File: config.mk
export PLATFORM = ihp-sg13g2
export DESIGN_NAME = multicycle_control_unit
export DESIGN_NICKNAME = d
export VERILOG_FILES = /design/src/rtl/multicycle_control_unit.sv
export SDC_FILE = /design/constraint.sdc
export NUM_CORES = 1
export LEC_CHECK = 0
export BUFFER_PORTS_ARGS = -buffer_cell sg13g2_buf_2
export CORE_MARGIN = 20
export CORE_UTILIZATION = 50
export CTS_CLUSTER_DIAMETER = 150
export DETAILED_ROUTE_END_ITERATION = 7
export GPL_TIMING_DRIVEN = 0
export PLACE_DENSITY = 0.75
export RECOVER_POWER = 50
export SETUP_SLACK_MARGIN = 0.4
export SLEW_MARGIN = 20
export SYNTH_ARGS = -nofsm -noshare
export SYNTH_HDL_FRONTEND = slang
export SYNTH_SLANG_ARGS = --single-unit
File: constraint.sdc
create_clock -name clk -period 1.15 [get_ports clk]
set_input_delay 0.0575 -clock clk [delete_from_list [all_inputs] [get_ports clk]]
set_output_delay 0.0575 -clock clk [all_outputs]
set_load 0.1 [all_outputs]
File: src/rtl/multicycle_control_unit.sv
// -----------------------------------------------------------------------------
// multicycle_control_unit
//
// Multi-cycle instruction sequencer. It accepts one opcode per instruction
// from the fetch stage, walks it through DECODE / EXEC / MEM / WB, and drives
// the register file, ALU and data memory strobes. It also counts retired
// instructions.
//
// Handshakes:
//   instr_valid/instr_ready : the opcode transfers on a rising edge where both
//                             are high. instr_ready is high only in IDLE (and
//                             never while rst=1). While instr_ready is low,
//                             instr_valid and opcode are ignored.
//   mem_read|mem_write/ack  : the request is held high in every MEM cycle.
//                             mem_ack is sampled in each MEM cycle. If it is
//                             missing for MEM_TIMEOUT cycles, the access is
//                             abandoned and timeout_err pulses for one cycle.
//
// Optional feature macro: ILLEGAL_TRAP_EN
//   defined   : an illegal opcode parks the unit in TRAP until trap_clear.
//   undefined : an illegal opcode is dropped as a NOP. trap is tied to 0 and
//               trap_clear is ignored.
//
// Ports:
//   clk, rst (sync, active-high)
//   instr_valid, instr_ready, opcode[OPCODE_W]  - instruction handshake
//   zero_flag                                   - ALU zero flag, used by BRZ
//   mem_ack                                     - data memory completion
//   reg_write, mem_read, mem_write              - datapath strobes
//   branch_taken                                - branch redirect pulse
//   alu_op[2]                                   - 00 ADD, 01 SUB, 10 AND, 11 OR
//   busy, timeout_err, trap, trap_clear         - status / trap control
//   retired_count[CNT_W]                        - retired instruction count
// -----------------------------------------------------------------------------
module multicycle_control_unit #(
    parameter int OPCODE_W    = 4,
    parameter int MEM_TIMEOUT = 15,
    parameter int CNT_W       = 16
) (
    input  logic                clk,
    input  logic                rst,
    input  logic                instr_valid,
    output logic                instr_ready,
    input  logic [OPCODE_W-1:0] opcode,
    input  logic                zero_flag,
    input  logic                mem_ack,
    output logic                reg_write,
    output logic                mem_read,
    output logic                mem_write,
    output logic                branch_taken,
    output logic [1:0]          alu_op,
    output logic                busy,
    output logic                timeout_err,
    output logic                trap,
    input  logic                trap_clear,
    output logic [CNT_W-1:0]    retired_count
);

    typedef enum logic [2:0] {
        S_IDLE   = 3'd0,
        S_DECODE = 3'd1,
        S_EXEC   = 3'd2,
        S_MEM    = 3'd3,
        S_WB     = 3'd4,
        S_TRAP   = 3'd5
    } state_t;

    // The wait counter only needs to reach MEM_TIMEOUT-1.
    localparam int WAIT_W = (MEM_TIMEOUT > 1) ? $clog2(MEM_TIMEOUT) : 1;
    localparam logic [WAIT_W-1:0] WAIT_LAST = WAIT_W'(MEM_TIMEOUT - 1);

    localparam logic [OPCODE_W-1:0] OP_BRZ   = OPCODE_W'(4);
    localparam logic [OPCODE_W-1:0] OP_LOAD  = OPCODE_W'(5);
    localparam logic [OPCODE_W-1:0] OP_STORE = OPCODE_W'(6);

    state_t              state;
    logic [OPCODE_W-1:0] op_q;
    logic [WAIT_W-1:0]   wait_cnt;

    // Classify the latched opcode. Any bit above bit 2 makes the opcode
    // illegal. The shift form also works when OPCODE_W is exactly 3.
    logic op_hi_set;
    logic is_alu;
    logic is_brz;
    logic is_load;
    logic is_store;

    assign op_hi_set = (op_q >> 3) != '0;
    assign is_alu    = !op_hi_set && !op_q[2];
    assign is_brz    = (op_q == OP_BRZ);
    assign is_load   = (op_q == OP_LOAD);
    assign is_store  = (op_q == OP_STORE);

`ifndef ILLEGAL_TRAP_EN
    logic unused_trap_clear;
    assign unused_trap_clear = trap_clear;
`endif

    always_ff @(posedge clk) begin
        if (rst) begin
            state         <= S_IDLE;
            op_q          <= '0;
            wait_cnt      <= '0;
            retired_count <= '0;
            timeout_err   <= 1'b0;
        end else begin
            timeout_err <= 1'b0;
            case (state)
                S_IDLE: begin
                    if (instr_valid) begin
                        op_q  <= opcode;
                        state <= S_DECODE;
                    end
                end
                S_DECODE: begin
                    if (is_alu || is_brz) begin
                        state <= S_EXEC;
                    end else if (is_load || is_store) begin
                        wait_cnt <= '0;
                        state    <= S_MEM;
                    end else begin
`ifdef ILLEGAL_TRAP_EN
                        state <= S_TRAP;
`else
                        state <= S_IDLE;
`endif
                    end
                end
                S_EXEC: begin
                    if (is_brz) begin
                        // A branch retires whether or not it is taken.
                        state         <= S_IDLE;
                        retired_count <= retired_count + CNT_W'(1);
                    end else begin
                        state <= S_WB;
                    end
                end
                S_MEM: begin
                    // An ack in the last allowed cycle still completes.
                    if (mem_ack) begin
                        if (is_load) begin
                            state <= S_WB;
                        end else begin
                            state         <= S_IDLE;
                            retired_count <= retired_count + CNT_W'(1);
                        end
                    end else if (wait_cnt == WAIT_LAST) begin
                        state       <= S_IDLE;
                        timeout_err <= 1'b1;
                    end else begin
                        wait_cnt <= wait_cnt + WAIT_W'(1);
                    end
                end
                S_WB: begin
                    state         <= S_IDLE;
                    retired_count <= retired_count + CNT_W'(1);
                end
                S_TRAP: begin
`ifdef ILLEGAL_TRAP_EN
                    if (trap_clear) begin
                        state <= S_IDLE;
                    end
`else
                    state <= S_IDLE;
`endif
                end
                default: state <= S_IDLE;
            endcase
        end
    end

    // Outputs are decoded from the state register and op_q. The only input
    // that reaches an output combinationally is zero_flag, into branch_taken.
    // instr_ready is also gated by rst.
    always_comb begin
        instr_ready  = 1'b0;
        busy         = 1'b1;
        reg_write    = 1'b0;
        mem_read     = 1'b0;
        mem_write    = 1'b0;
        branch_taken = 1'b0;
        alu_op       = 2'b00;
        trap         = 1'b0;
        case (state)
            S_IDLE: begin
                busy        = 1'b0;
                instr_ready = !rst;
            end
            S_EXEC: begin
                if (is_alu) alu_op = op_q[1:0];
                if (is_brz) branch_taken = zero_flag;
            end
            S_MEM: begin
                mem_read  = is_load;
                mem_write = is_store;
            end
            S_WB: begin
                reg_write = 1'b1;
                // A load write-back leaves alu_op at 00.
                if (is_alu) alu_op = op_q[1:0];
            end
            S_TRAP: begin
`ifdef ILLEGAL_TRAP_EN
                trap = 1'b1;
`endif
            end
            default: ;
        endcase
    end

endmodule

==> results of run 1 <==
sequential cells by signal (all words and copies together) (netlist names):
signal,cells
op_q,4
retired_count,16
timeout_err,1
wait_cnt,4
state,3
critical path, cell delays in order (launching register included):
cell	delay [ns]
dfrbpq_2	0.20
buf_8	0.08
buf_16	0.07
a21o_2	0.15
a221oi_1	0.22
buf_2	0.14
nand4_1	0.11
mux2_1	0.16
synthesized netlist by cell type:
master | n | share of area
nor2b_2 | 1 | 0.0044
or3_1 | 1 | 0.0044
xor2_1 | 2 | 0.010
and3_1 | 3 | 0.013
a21o_1 | 8 | 0.035
and2_2 | 1 | 0.0038
a22oi_1 | 2 | 0.0075
and4_1 | 4 | 0.020
a21oi_1 | 12 | 0.038
dfrbpq_1 | 28 | 0.48
nand3b_1 | 1 | 0.0044
a221oi_1 | 3 | 0.015
nor3_1 | 4 | 0.013
tielo | 1 | 0.0025
nand3_1 | 10 | 0.031
buf_2 | 2 | 0.0063
nor4_1 | 3 | 0.011
mux2_1 | 10 | 0.063
nand4_1 | 3 | 0.011
nor2_1 | 19 | 0.048
buf_1 | 5 | 0.013
o21ai_1 | 5 | 0.016
nand2_1 | 6 | 0.015
xnor2_1 | 5 | 0.025
nand2b_1 | 6 | 0.019
and2_1 | 8 | 0.025
or2_1 | 1 | 0.0031
inv_1 | 10 | 0.019
nand2b_2 | 1 | 0.0050
tiehi | 1 | 0.0025
nor2b_1 | 13 | 0.041
final cells by class:
cell class                      count  area [sq um]
Buffer                              7          70.8
Clock buffer                        7          87.1
Fill cell                         195           949
Inverter                           10          54.4
Multi-Input combinational cell    132          1490
Sequential cell                    28          1400
Tie cell                           29           210
Timing Repair Buffer               93          1150
per-stage QoR:
step                      cell area [sq um]  hold WS (ns)
after floorplan                        3170         0.118
after global placement                 3470         0.228
after detailed placement               3500         0.233
after CTS                              4240        0.0168
after global routing                   4460        0.0441
final                                  4460        0.0450
worst paths after layout:
| path | slack [ns] | from | to |
|---|---|---|---|
| hold reg to reg | 0.35 | wait_cnt[1]$_SDFFE_PP0P_ | wait_cnt[1]$_SDFFE_PP0P_ |
| setup / recovery | -0.11 | state[0]$_SDFFE_PP0P_ | retired_count[15]$_SDFFE_PP0P_ |
| hold / removal | 0.04 | mem_ack | timeout_err$_SDFF_PP0_ |
| setup reg to reg | -0.11 | state[0]$_SDFFE_PP0P_ | retired_count[15]$_SDFFE_PP0P_ |
per-layer routing:
metal | wire length (microns) | up-vias
Metal3 | 2700 | 74
Metal5 | 0 | -
Metal1 | - | 863
Metal4 | 635 | 0
Metal2 | 3970 | 724
cell families (layout without fill, tap and decap cells):
group,Yosys count,after routing,share of synthesized area
AND/OR/NAND/NOR,85,85,0.273
AO/OA/AOI/OAI,30,30,0.111
flip-flops,28,28,0.475
buffers and inverters,17,117,0.0377
multiplexers,10,10,0.0629
XOR/XNOR,7,7,0.0352
other,2,29,0.00503
power by group through the flow:
stage | clock network, mW | logic (mW) | registers, mW
4_1_cts | 0.403 | 0.251 | 1.35
3_3_place_gp | 0 | 0.166 | 1.37
6_report | 0.391 | 0.289 | 1.35
5_1_grt | 0.444 | 0.308 | 1.35
2_1_floorplan | 0 | 0.125 | 1.38
3_5_place_dp | 0 | 0.174 | 1.37
timing repair:
action                                 CTS  global route
endpoints found under the hold margin    0             0
resized for setup                       52            21
setup buffers                           38            17
setup endpoints to repair               36            40
pin swaps                               24            16
==> run metrics, run 1 <==
status finished with violations; failing checks setup timing; Logic pwr share 0.142; GR Util All Layers 0.0708; total CTS buffers 5; Metal2 usage 0.189; CP Data Arrival Time 1.34 ns; Yosys reg bits 28; syn avg cell area 16.1 sq um; CTS Sinks 28; num ports 36; setup ws final -0.107 ns; drt wl/cell 23.9 microns; synthesized area 2890 sq um; final net count 316; Metal4 Usage GRT 0.00806; Pre-antenna DRT Iters 4; Netlist cell types 31; critical path type reg -> reg; Lkg Pwr 104 nW; Max VDD drop 4390 uV; CTS tree done; Hold Buf Count CTS 0; worst reg-to-reg path cell count 7; Switching Share 0.186; vias in the first global route ~1.6k; worst min-delay path category in -> reg; pins over their fanout limit 0; max_slew headroom 0.831; total wire length between 7000 and 8000 microns; switching pwr 0.379 mW; first-pass GRT wire length 10,700 microns; busiest grt layer Metal2; Tcrit/Tclk final 1.09; fraction of final layout cells sized beyond drive strength 1 0.324; fmax 0.795 GHz; die footprint 13,500 sq um; n_diodes 0; htree depth 2; Initial DRC Count approximately 120; required time worst endpoint 1.23 ns; Setup Viol. Count Final 19; clock slew at reported path FFs 0.06 ns; max_cap viols 0; root buffer cell buf_4; initial antenna violation count 0; most common cell after layout, fill and taps aside buf_1; setup_tns -1.20 ns; worst hold path cell count 2; Post-Place Cells 244; share of power burned in registers 0.666; Fin. Hold Viols 0; TAP cells 0; Power Density 456 nW/um^2; RSZ-0062 raised after global routing yes; Post-Synthesis Cells 179; Tightest Pin Transition 0.425 ns; crit path max fanout 6; Int Power 1.65 mW; routing usage on Metal3 0.0993; Seq/Total Area, Yosys 0.475; pre-CTS setup slack -0.466 ns; Final Slew Violations 0; minimum clock period 1.26 ns; Setup crit end kind flip-flop; DRC viols 0; Ys Warns 1; largest net degree at the start of global routing 9; commonest cells after routing, fill and taps aside buf_1, buf_2, tiehi, dfrbpq_2, nor2_1; Clock power frac 0.192; routed vias/inst 5.43; CORE AREA 5410 sq um; Critical Path Source Type flip-flop; Placer Congestion 0.529; grt ovf 0; Die W 116 microns; DP HPWL 4280 microns; port bufs 33; latest clock arrival within the worst-skew pair 0.20 ns; Area Overhead vs Synth 54.6%; Starting Density 0.533; overall via count from detail_route between 1.5k and 2k; Finished Layout Cells 306; ANT nets after route 0; CTS Buffer Depth 2; post-route clock skew 0.00703 ns; Design Power around 2.0 mW; Final Core Density 0.825; Die Ht 116 microns; Rows 19
Power figures use the tool's default switching activity.
==> run 2: changes to the inputs <==
--- a/config.mk
+++ b/config.mk
@@ -11,6 +11,7 @@
 export CTS_CLUSTER_DIAMETER = 150
 export DETAILED_ROUTE_END_ITERATION = 7
 export GPL_TIMING_DRIVEN = 0
+export HOLD_SLACK_MARGIN = 0.08
 export PLACE_DENSITY = 0.75
 export RECOVER_POWER = 50
 export SETUP_SLACK_MARGIN = 0.4
==> run 2 against run 1 <==
Via count grew 1.9%; sequential cell count is the same; sequential share of layout area increased by 0.12 points; the flow still finishes with violations (setup timing); combinational power hardly changed; total power is 0.11% higher; largest cell class unchanged; global-route usage grew 0.090 points; maximum frequency rose by 0.16%; sequential power hardly changed; highest routed layer unchanged; register-to-register slack about the same.
==> run metrics, run 2 (synthesis results as in run 1) <==
status finished with violations; failing checks setup timing; RSZ-0062 raised after global routing yes; Critical Path Slowest Stage Cell dfrbpq_2; TAP cells 0 (unchanged); first-pass GRT wire length 10,700 microns (+0.47%); die footprint 13,500 sq um (unchanged); total wire length 7050 microns (-3.6%); Setup Viol. Count Final 18 (-1); max incr delay on CP 0.21 ns (about the same); Post-Place Cells 244 (unchanged); root buffer cell buf_4; DRC viols 0 (unchanged); max_slew headroom 0.830 (about the same); CTS Sinks 28 (unchanged); Reg area 1400 sq um (unchanged); Lkg Pwr 105 nW (+0.95%); Multi-input gate area 1500 sq um (+0.49%); GR Util All Layers 0.0717 (+0.000902); port bufs 33 (unchanged); Starting Density 0.533 (unchanged); largest net degree at the start of global routing 9 (unchanged); num ports 36 (unchanged); max reg flops 16 (unchanged); Pre-antenna DRT Iters 4 (unchanged); Critical Path Source Type flip-flop; CORE AREA 5410 sq um (unchanged); Finished Layout Cells 305 (-0.33%); commonest cells after routing, fill and taps aside buf_1, buf_2, tiehi, dfrbpq_2, nor2_1; total CTS buffers 5 (unchanged); DR WL Metal3 2740 microns (+1.3%); wl on Metal2 3780 microns (-5.0%); Die W 116 microns (unchanged); WP buf/inv 1 (-2); Tightest Pin Transition 0.426 ns (+0.000917 ns); uppermost layer routed Metal4; cell breakdown of the critical path and4_1, nand4_1, a221oi_1, buf_2, nand4_1, mux2_1; fmax 0.797 GHz (+0.16%); setup_tns -1.02 ns (+0.178 ns); crit path max fanout 4 (-2); CTS Buffer Depth 2 (unchanged); most common cell after layout, fill and taps aside buf_1; grt ovf 0 (unchanged); Metal4 routed WL 535 microns (-16%); post-route clock skew 0.00903 ns (+0.00200 ns); Power Density 458 nW/um^2 (+0.48%); worst min-delay path category in -> reg; htree depth 2 (unchanged); Max VDD drop 4180 uV (-4.7%); routed vias/inst 5.55 (+2.2%); Tcrit/Tclk final 1.09 (-0.00175); max_cap viols 0 (unchanged); Fin. Hold Viols 0 (unchanged); Biggest register retired_count; setup ws final -0.105 ns (+0.00201 ns); Final Cell Area 4450 sq um (-0.37%); Rows 19 (unchanged); n_diodes 0 (unchanged); pins over their fanout limit 0 (unchanged); worst hold slack 0.112 ns (+0.0671 ns); Die Ht 116 microns (unchanged); filler instances 192 (-1.5%); most frequent CP cell nand4_1; Final Slew Violations 0 (unchanged); Placer Congestion 0.529 (unchanged); critical path type reg -> reg; vias in the first global route 1,635 (+1.1%); CP top delay family simple AND/OR/NAND/NOR gates; required time worst endpoint 1.24 ns (about the same); Largest regs retired_count: 16 flops, op_q: 4 flops, wait_cnt: 4 flops; final net count 315 (-0.32%); CTS tree done; Setup crit end kind flip-flop; Area Overhead vs Synth 54.1%; clock slew at reported path FFs 0.05 ns (about the same); minimum clock period 1.26 ns (-0.00201 ns); Final Core Density 0.822 (-0.00302); Design Power 2.04 mW (+0.11%); CP Data Arrival Time 1.34 ns (about the same); Placed Instance Area 3500 sq um (unchanged); DP HPWL 4280 microns (unchanged); latest clock arrival within the worst-skew pair 0.20 ns (about the same); pre-CTS setup slack -0.466 ns (unchanged); initial antenna violation count 0 (unchanged); drt wl/cell 23.1 microns (-3.3%); fraction of final layout cells sized beyond drive strength 1 0.315 (-0.00878); ANT nets after route 0 (unchanged); overall via count from detail_route 1,692 (+1.9%); Initial DRC Count 89 (-28%)
-- run 2: per-layer routing --
layer | GRT usage | up-vias
Metal1 | - | 861
Metal2 | 0.190 | 753
Metal3 | 0.100 | 78
Metal4 | 0.0102 | 0
Metal5 | 0 | -
-- run 2: worst min-delay path: stages --
cell and delay (ns):
buf_2 0.08, nor2_1 0.04, mux2_1 0.10
-- run 2: where the power goes --
group          internal (mW)  switching, mW
clock network          0.181          0.210
logic                  0.138          0.154
registers               1.34         0.0141
-- run 2: cell type report --
class	instances	area share
plain buffers	7	0.0159
clock buffers	7	0.0196
flip-flops and latches	28	0.315
inverters	10	0.0122
multi-input cells	132	0.337
tie cells	29	0.0473
repair buffers	92	0.253
-- run 2: final timing paths --
check / startpoint / endpoint / slack [ns] / cells past startpoint
setup / recovery: retired_count[1]$_SDFFE_PP0P_ / retired_count[15]$_SDFFE_PP0P_ / -0.11 / 6
hold / removal: rst / retired_count[2]$_SDFFE_PP0P_ / 0.11 / 3
setup reg to reg: retired_count[1]$_SDFFE_PP0P_ / retired_count[15]$_SDFFE_PP0P_ / -0.11 / 6
hold reg to reg: wait_cnt[1]$_SDFFE_PP0P_ / wait_cnt[1]$_SDFFE_PP0P_ / 0.34 / 2
-- run 2: timing repair --
action / in CTS / in global routing
setup buffers: 38 / 14
hold buffers: 2 / 0
gates cloned: 0 / 0
gates resized for setup: 52 / 20
hold endpoints to repair: 3 / 0
setup endpoints to repair: 36 / 40
pin swaps: 24 / 17
==> run 3: changes to the inputs <==
--- a/config.mk
+++ b/config.mk
@@ -5,14 +5,15 @@
 export SDC_FILE = /design/constraint.sdc
 export NUM_CORES = 1
 export LEC_CHECK = 0
+export ABC_AREA = 1
 export BUFFER_PORTS_ARGS = -buffer_cell sg13g2_buf_2
 export CORE_MARGIN = 20
-export CORE_UTILIZATION = 50
+export CORE_UTILIZATION = 49
 export CTS_CLUSTER_DIAMETER = 150
 export DETAILED_ROUTE_END_ITERATION = 7
 export GPL_TIMING_DRIVEN = 0
 export HOLD_SLACK_MARGIN = 0.08
-export PLACE_DENSITY = 0.75
+export PLACE_DENSITY = 0.74
 export RECOVER_POWER = 50
 export SETUP_SLACK_MARGIN = 0.4
 export SLEW_MARGIN = 20
==> run 3 against run 2 <==
The flow now stops in global routing (5_1_grt); synthesized area down 8.7%; synthesized cell count grew 0.56%.
==> run metrics, run 3 <==
Ys Warns 1 (unchanged); port bufs 33 (unchanged); DP HPWL 3750 microns (-12%); syn avg cell area 14.6 sq um (-9.2%); Post-Synthesis Cells 180 (+0.56%); Worst EP Category register input; synthesized area 2630 sq um (-8.7%); Post-Place Cells 242 (-0.82%); Die W 113 microns (-2.3%); Seq/Total Area, Yosys 0.521 (+0.0455); Area contributors post-synth dfrbpq_1, nor2_1, nand2_1; total CTS buffers 5 (unchanged); Primary FF master, synth dfrbpq_1; Yosys reg bits 28 (unchanged); CTS Sinks 28 (unchanged); top cells by count, synth nor2_1, dfrbpq_1, nand2_1, nor3_1, inv_1; failing step global routing (5_1_grt); most frequent cell after synthesis nor2_1; num ports 36 (unchanged); htree depth 2 (unchanged); CTS Buffer Depth 2 (unchanged); root buffer cell buf_4; Netlist cell types 24 (-23%); Placer Congestion 0.522 (-1.4%); status aborted with a tool error; Rows 18 (-1); largest net degree at the start of global routing 9; post-GRT worst EP state[2]$_SDFFE_PP0P_/D; post-synth top area share 0.521 (+0.0455); Err [ERROR DPL-0033] detailed placement checks failed during check placement.; Starting Density 0.531 (-0.00265); largest area contributor in the netlist dfrbpq_1; initial antenna violation count 0; Die Ht 113 microns (-2.3%)
==> run 3: cell count changes after synthesis, moves of 3 or more <==
cell	change
a21o_1	-8
a221oi_1	-3
and2_1	-6
and4_1	-4
inv_1	+8
mux2_1	-10
nand2_1	+20
nand2b_1	-6
nor2_1	+11
nor2b_1	-9
nor3_1	+16
nor3_2	+3
==> run 3: through the flow <==
step | area (sq um) | TNS [ns] | setup WS, ns
after floorplan | 2910 | -6.71 | -0.579
after global placement | 3210 | -1.63 | -0.260
after detailed placement | 3230 | -2.11 | -0.298
after CTS | 4240 | -0.687 | -0.104
==> run 3: logic make-up after synthesis <==
family / count (synthesis) / synth area share
other: 2 / 0.00551
flip-flops: 28 / 0.521
AO/OA/AOI/OAI: 20 / 0.0689
AND/OR/NAND/NOR: 101 / 0.324
XOR/XNOR: 4 / 0.0220
buffers and inverters: 25 / 0.0592
==> run 3: timing repair <==
action,4_1_cts
pin swaps,29
hold buffers,8
gates cloned,0
hold endpoints to repair,8
setup buffers,62
setup endpoints to repair,35
gates resized for setup,69
==> run 4: changes to the inputs <==
--- a/config.mk
+++ b/config.mk
@@ -7,15 +7,12 @@
 export LEC_CHECK = 0
 export ABC_AREA = 1
 export BUFFER_PORTS_ARGS = -buffer_cell sg13g2_buf_2
-export CORE_MARGIN = 20
-export CORE_UTILIZATION = 49
-export CTS_CLUSTER_DIAMETER = 150
+export CORE_AREA = 20 20 111 114
 export DETAILED_ROUTE_END_ITERATION = 7
+export DIE_AREA = 0 0 131 134
 export GPL_TIMING_DRIVEN = 0
-export HOLD_SLACK_MARGIN = 0.08
-export PLACE_DENSITY = 0.74
+export PLACE_DENSITY_LB_ADDON = 0.15
 export RECOVER_POWER = 50
-export SETUP_SLACK_MARGIN = 0.4
 export SLEW_MARGIN = 20
 export SYNTH_ARGS = -nofsm -noshare
 export SYNTH_HDL_FRONTEND = slang
==> constraint.sdc (replaced) <==
create_clock -name clk -period 1.5 [get_ports clk]
set_input_delay 0.075 -clock clk [delete_from_list [all_inputs] [get_ports clk]]
set_output_delay 0.075 -clock clk [all_outputs]
set_load 0.1 [all_outputs]
==> run 4 against run 3 <==
The flow now finishes without violations; synthesized cell count stayed put; synthesized area stayed put.
==> run metrics, run 4 <==
Die W 131 microns (+16%); Lkg Pwr about 310 nW; crit path max fanout 5; most frequent cell after synthesis nor2_1; Fin. Hold Viols 0; cell breakdown of the critical path nand3_1, nor2b_2, o21ai_1, nand2_2, nor2_2, nand2_2, nor3_2, and2_1, nor2_2, nor3_2; port bufs 33 (unchanged); Ys Warns 1 (unchanged); synthesized area 2630 sq um (unchanged); Tcrit/Tclk final 0.927; Max VDD drop about 6700 uV; grt ovf 0; htree depth 2 (unchanged); syn avg cell area 14.6 sq um (unchanged); final net count 263; WP buf/inv 0; Netlist cell types 24 (unchanged); initial antenna violation count 0; ANT nets after route 0; Reg area 1380 sq um; routed vias/inst 4.80; commonest cells after routing, fill and taps aside buf_1, nor2_1, tiehi, nand2_1, dfrbpq_1; top cells by count, synth nor2_1, dfrbpq_1, nand2_1, nor3_1, inv_1; first-pass GRT wire length 7550 microns; Logic pwr share 0.129; max_slew headroom 0.829; largest net degree at the start of global routing 9; Clock power frac 0.198; most common cell after layout, fill and taps aside buf_1; Starting Density 0.320 (-0.211); CTS Buffer Depth 2 (unchanged); Power Density around 480 nW/um^2; Setup crit end kind flip-flop; worst min-delay path category in -> reg; pins over their fanout limit 0; post-synth top area share 0.521 (unchanged); total wire length 4660 microns; switching pwr between 0.3 and 0.4 mW; Post-Place Cells 242 (unchanged); Pre-antenna DRT Iters 4; vias in the first global route around 1.2k; Area Overhead vs Synth 25.1%; Biggest register retired_count; CORE AREA 8230 sq um; TAP cells 0; Final Slew Violations 0; filler instances 550; max reg flops 16; Seq/Total Area, Yosys 0.521 (unchanged); CTS Sinks 28 (unchanged); num ports 36 (unchanged); max_cap viols 0; Post-Synthesis Cells 180 (unchanged); Largest regs retired_count: 16 flops, op_q: 4 flops, wait_cnt: 4 flops; setup ws final roughly 0.11 ns; CTS tree done; Area contributors post-synth dfrbpq_1, nor2_1, nand2_1; Yosys reg bits 28 (unchanged); Initial DRC Count 29; DRC viols 0; status completed; Critical Path Slowest Stage Cell dfrbpq_1; Multi-input gate area 1140 sq um; fmax ~0.72 GHz; DP HPWL 3800 microns (+1.2%); share of power burned in registers 0.674; pre-CTS setup slack 0.0238 ns (+0.322 ns); GR Util All Layers 0.0393; required time worst endpoint 1.57 ns; Setup Viol. Count Final 0; Finished Layout Cells 254; Switching Share 0.215; CP top delay family simple AND/OR/NAND/NOR gates; worst hold slack 0.0243 ns; overall via count from detail_route around 1.2k; Die Ht 134 microns (+18%); Primary FF master, synth dfrbpq_1; post-route clock skew 0.00649 ns; Placer Congestion 0.508 (-2.7%); Int Power 1.24 mW; Critical Path Source Type flip-flop; max incr delay on CP 0.24 ns; fraction of final layout cells sized beyond drive strength 1 0.181; drt wl/cell 18.4 microns; Tightest Pin Transition 0.429 ns; minimum clock period between 1 and 1.5 ns; root buffer cell buf_4; Rows 24 (+6); CP Data Arrival Time ~1.5 ns; die footprint 17,600 sq um; latest clock arrival within the worst-skew pair approximately 0.20 ns; critical path type reg -> reg; clock slew at reported path FFs ~0.06 ns; largest area contributor in the netlist dfrbpq_1; n_diodes 0; total CTS buffers 5 (unchanged)
run 4: final timing paths:
| kind | start | to | slack [ns] | cells past startpoint |
|---|---|---|---|---|
| worst max-delay path | state[1]$_SDFFE_PP0P_ | retired_count[11]$_SDFFE_PP0P_ | 0.11 | 10 |
| worst min register to register | wait_cnt[3]$_SDFFE_PP0P_ | wait_cnt[3]$_SDFFE_PP0P_ | 0.31 | 2 |
| worst min-delay path | mem_ack | timeout_err$_SDFF_PP0_ | 0.02 | 2 |
| worst max register to register | state[1]$_SDFFE_PP0P_ | retired_count[11]$_SDFFE_PP0P_ | 0.11 | 10 |
run 4: logic make-up after synthesis:
kind of cell	Yosys count	share of synthesized area
AO/OA/AOI/OAI	20	0.0689
XOR/XNOR	4	0.0220
buffers and inverters	25	0.0592
flip-flops	28	0.521
other	2	0.00551
AND/OR/NAND/NOR	101	0.324
run 4: final cells by class:
cell class,count,area share
clock buffers,8,0.0286
multi-input cells,125,0.346
inverters,21,0.0391
plain buffers,4,0.00881
flip-flops and latches,28,0.420
tie cells,29,0.0638
repair buffers,39,0.0941
run 4: power groups by stage:
stage                     Clock, mW  Sequential, mW  Combinational [mW]
after global placement            0            1.08               0.199
after global routing          0.353            1.06               0.223
after floorplan                   0            1.09               0.142
after detailed placement          0            1.08               0.201
final                         0.312            1.06               0.203
after CTS                     0.324            1.06               0.202
run 4: routing by layer:
layer | wire length [microns] | global-route usage | vias to the layer above
Metal1 | - | - | 722
Metal2 | 2400 | 0.0934 | 494
Metal3 | 2250 | 0.0673 | 4
Metal4 | 13 | 0 | 0
Metal5 | 0 | 0 | -
run 4: metrics by stage:
step / util / power [mW] / cell area, sq um / TNS [ns]
floorplan: - / 1.23 / 2890 / -0.821
global placement: 0.387 / 1.28 / 3190 / -0.00235
detailed placement: 0.389 / 1.28 / 3200 / 0
CTS: 0.401 / 1.59 / 3300 / 0
global route: 0.401 / 1.64 / 3300 / -0.00253
finish: 0.401 / 1.58 / 3300 / 0
run 4: repair_timing:
action                                  4_1_cts  5_1_grt
setup buffers                                 0        4
hold buffers                                  0        0
gates resized for setup                       0        1
endpoints found under the setup margin        0        6
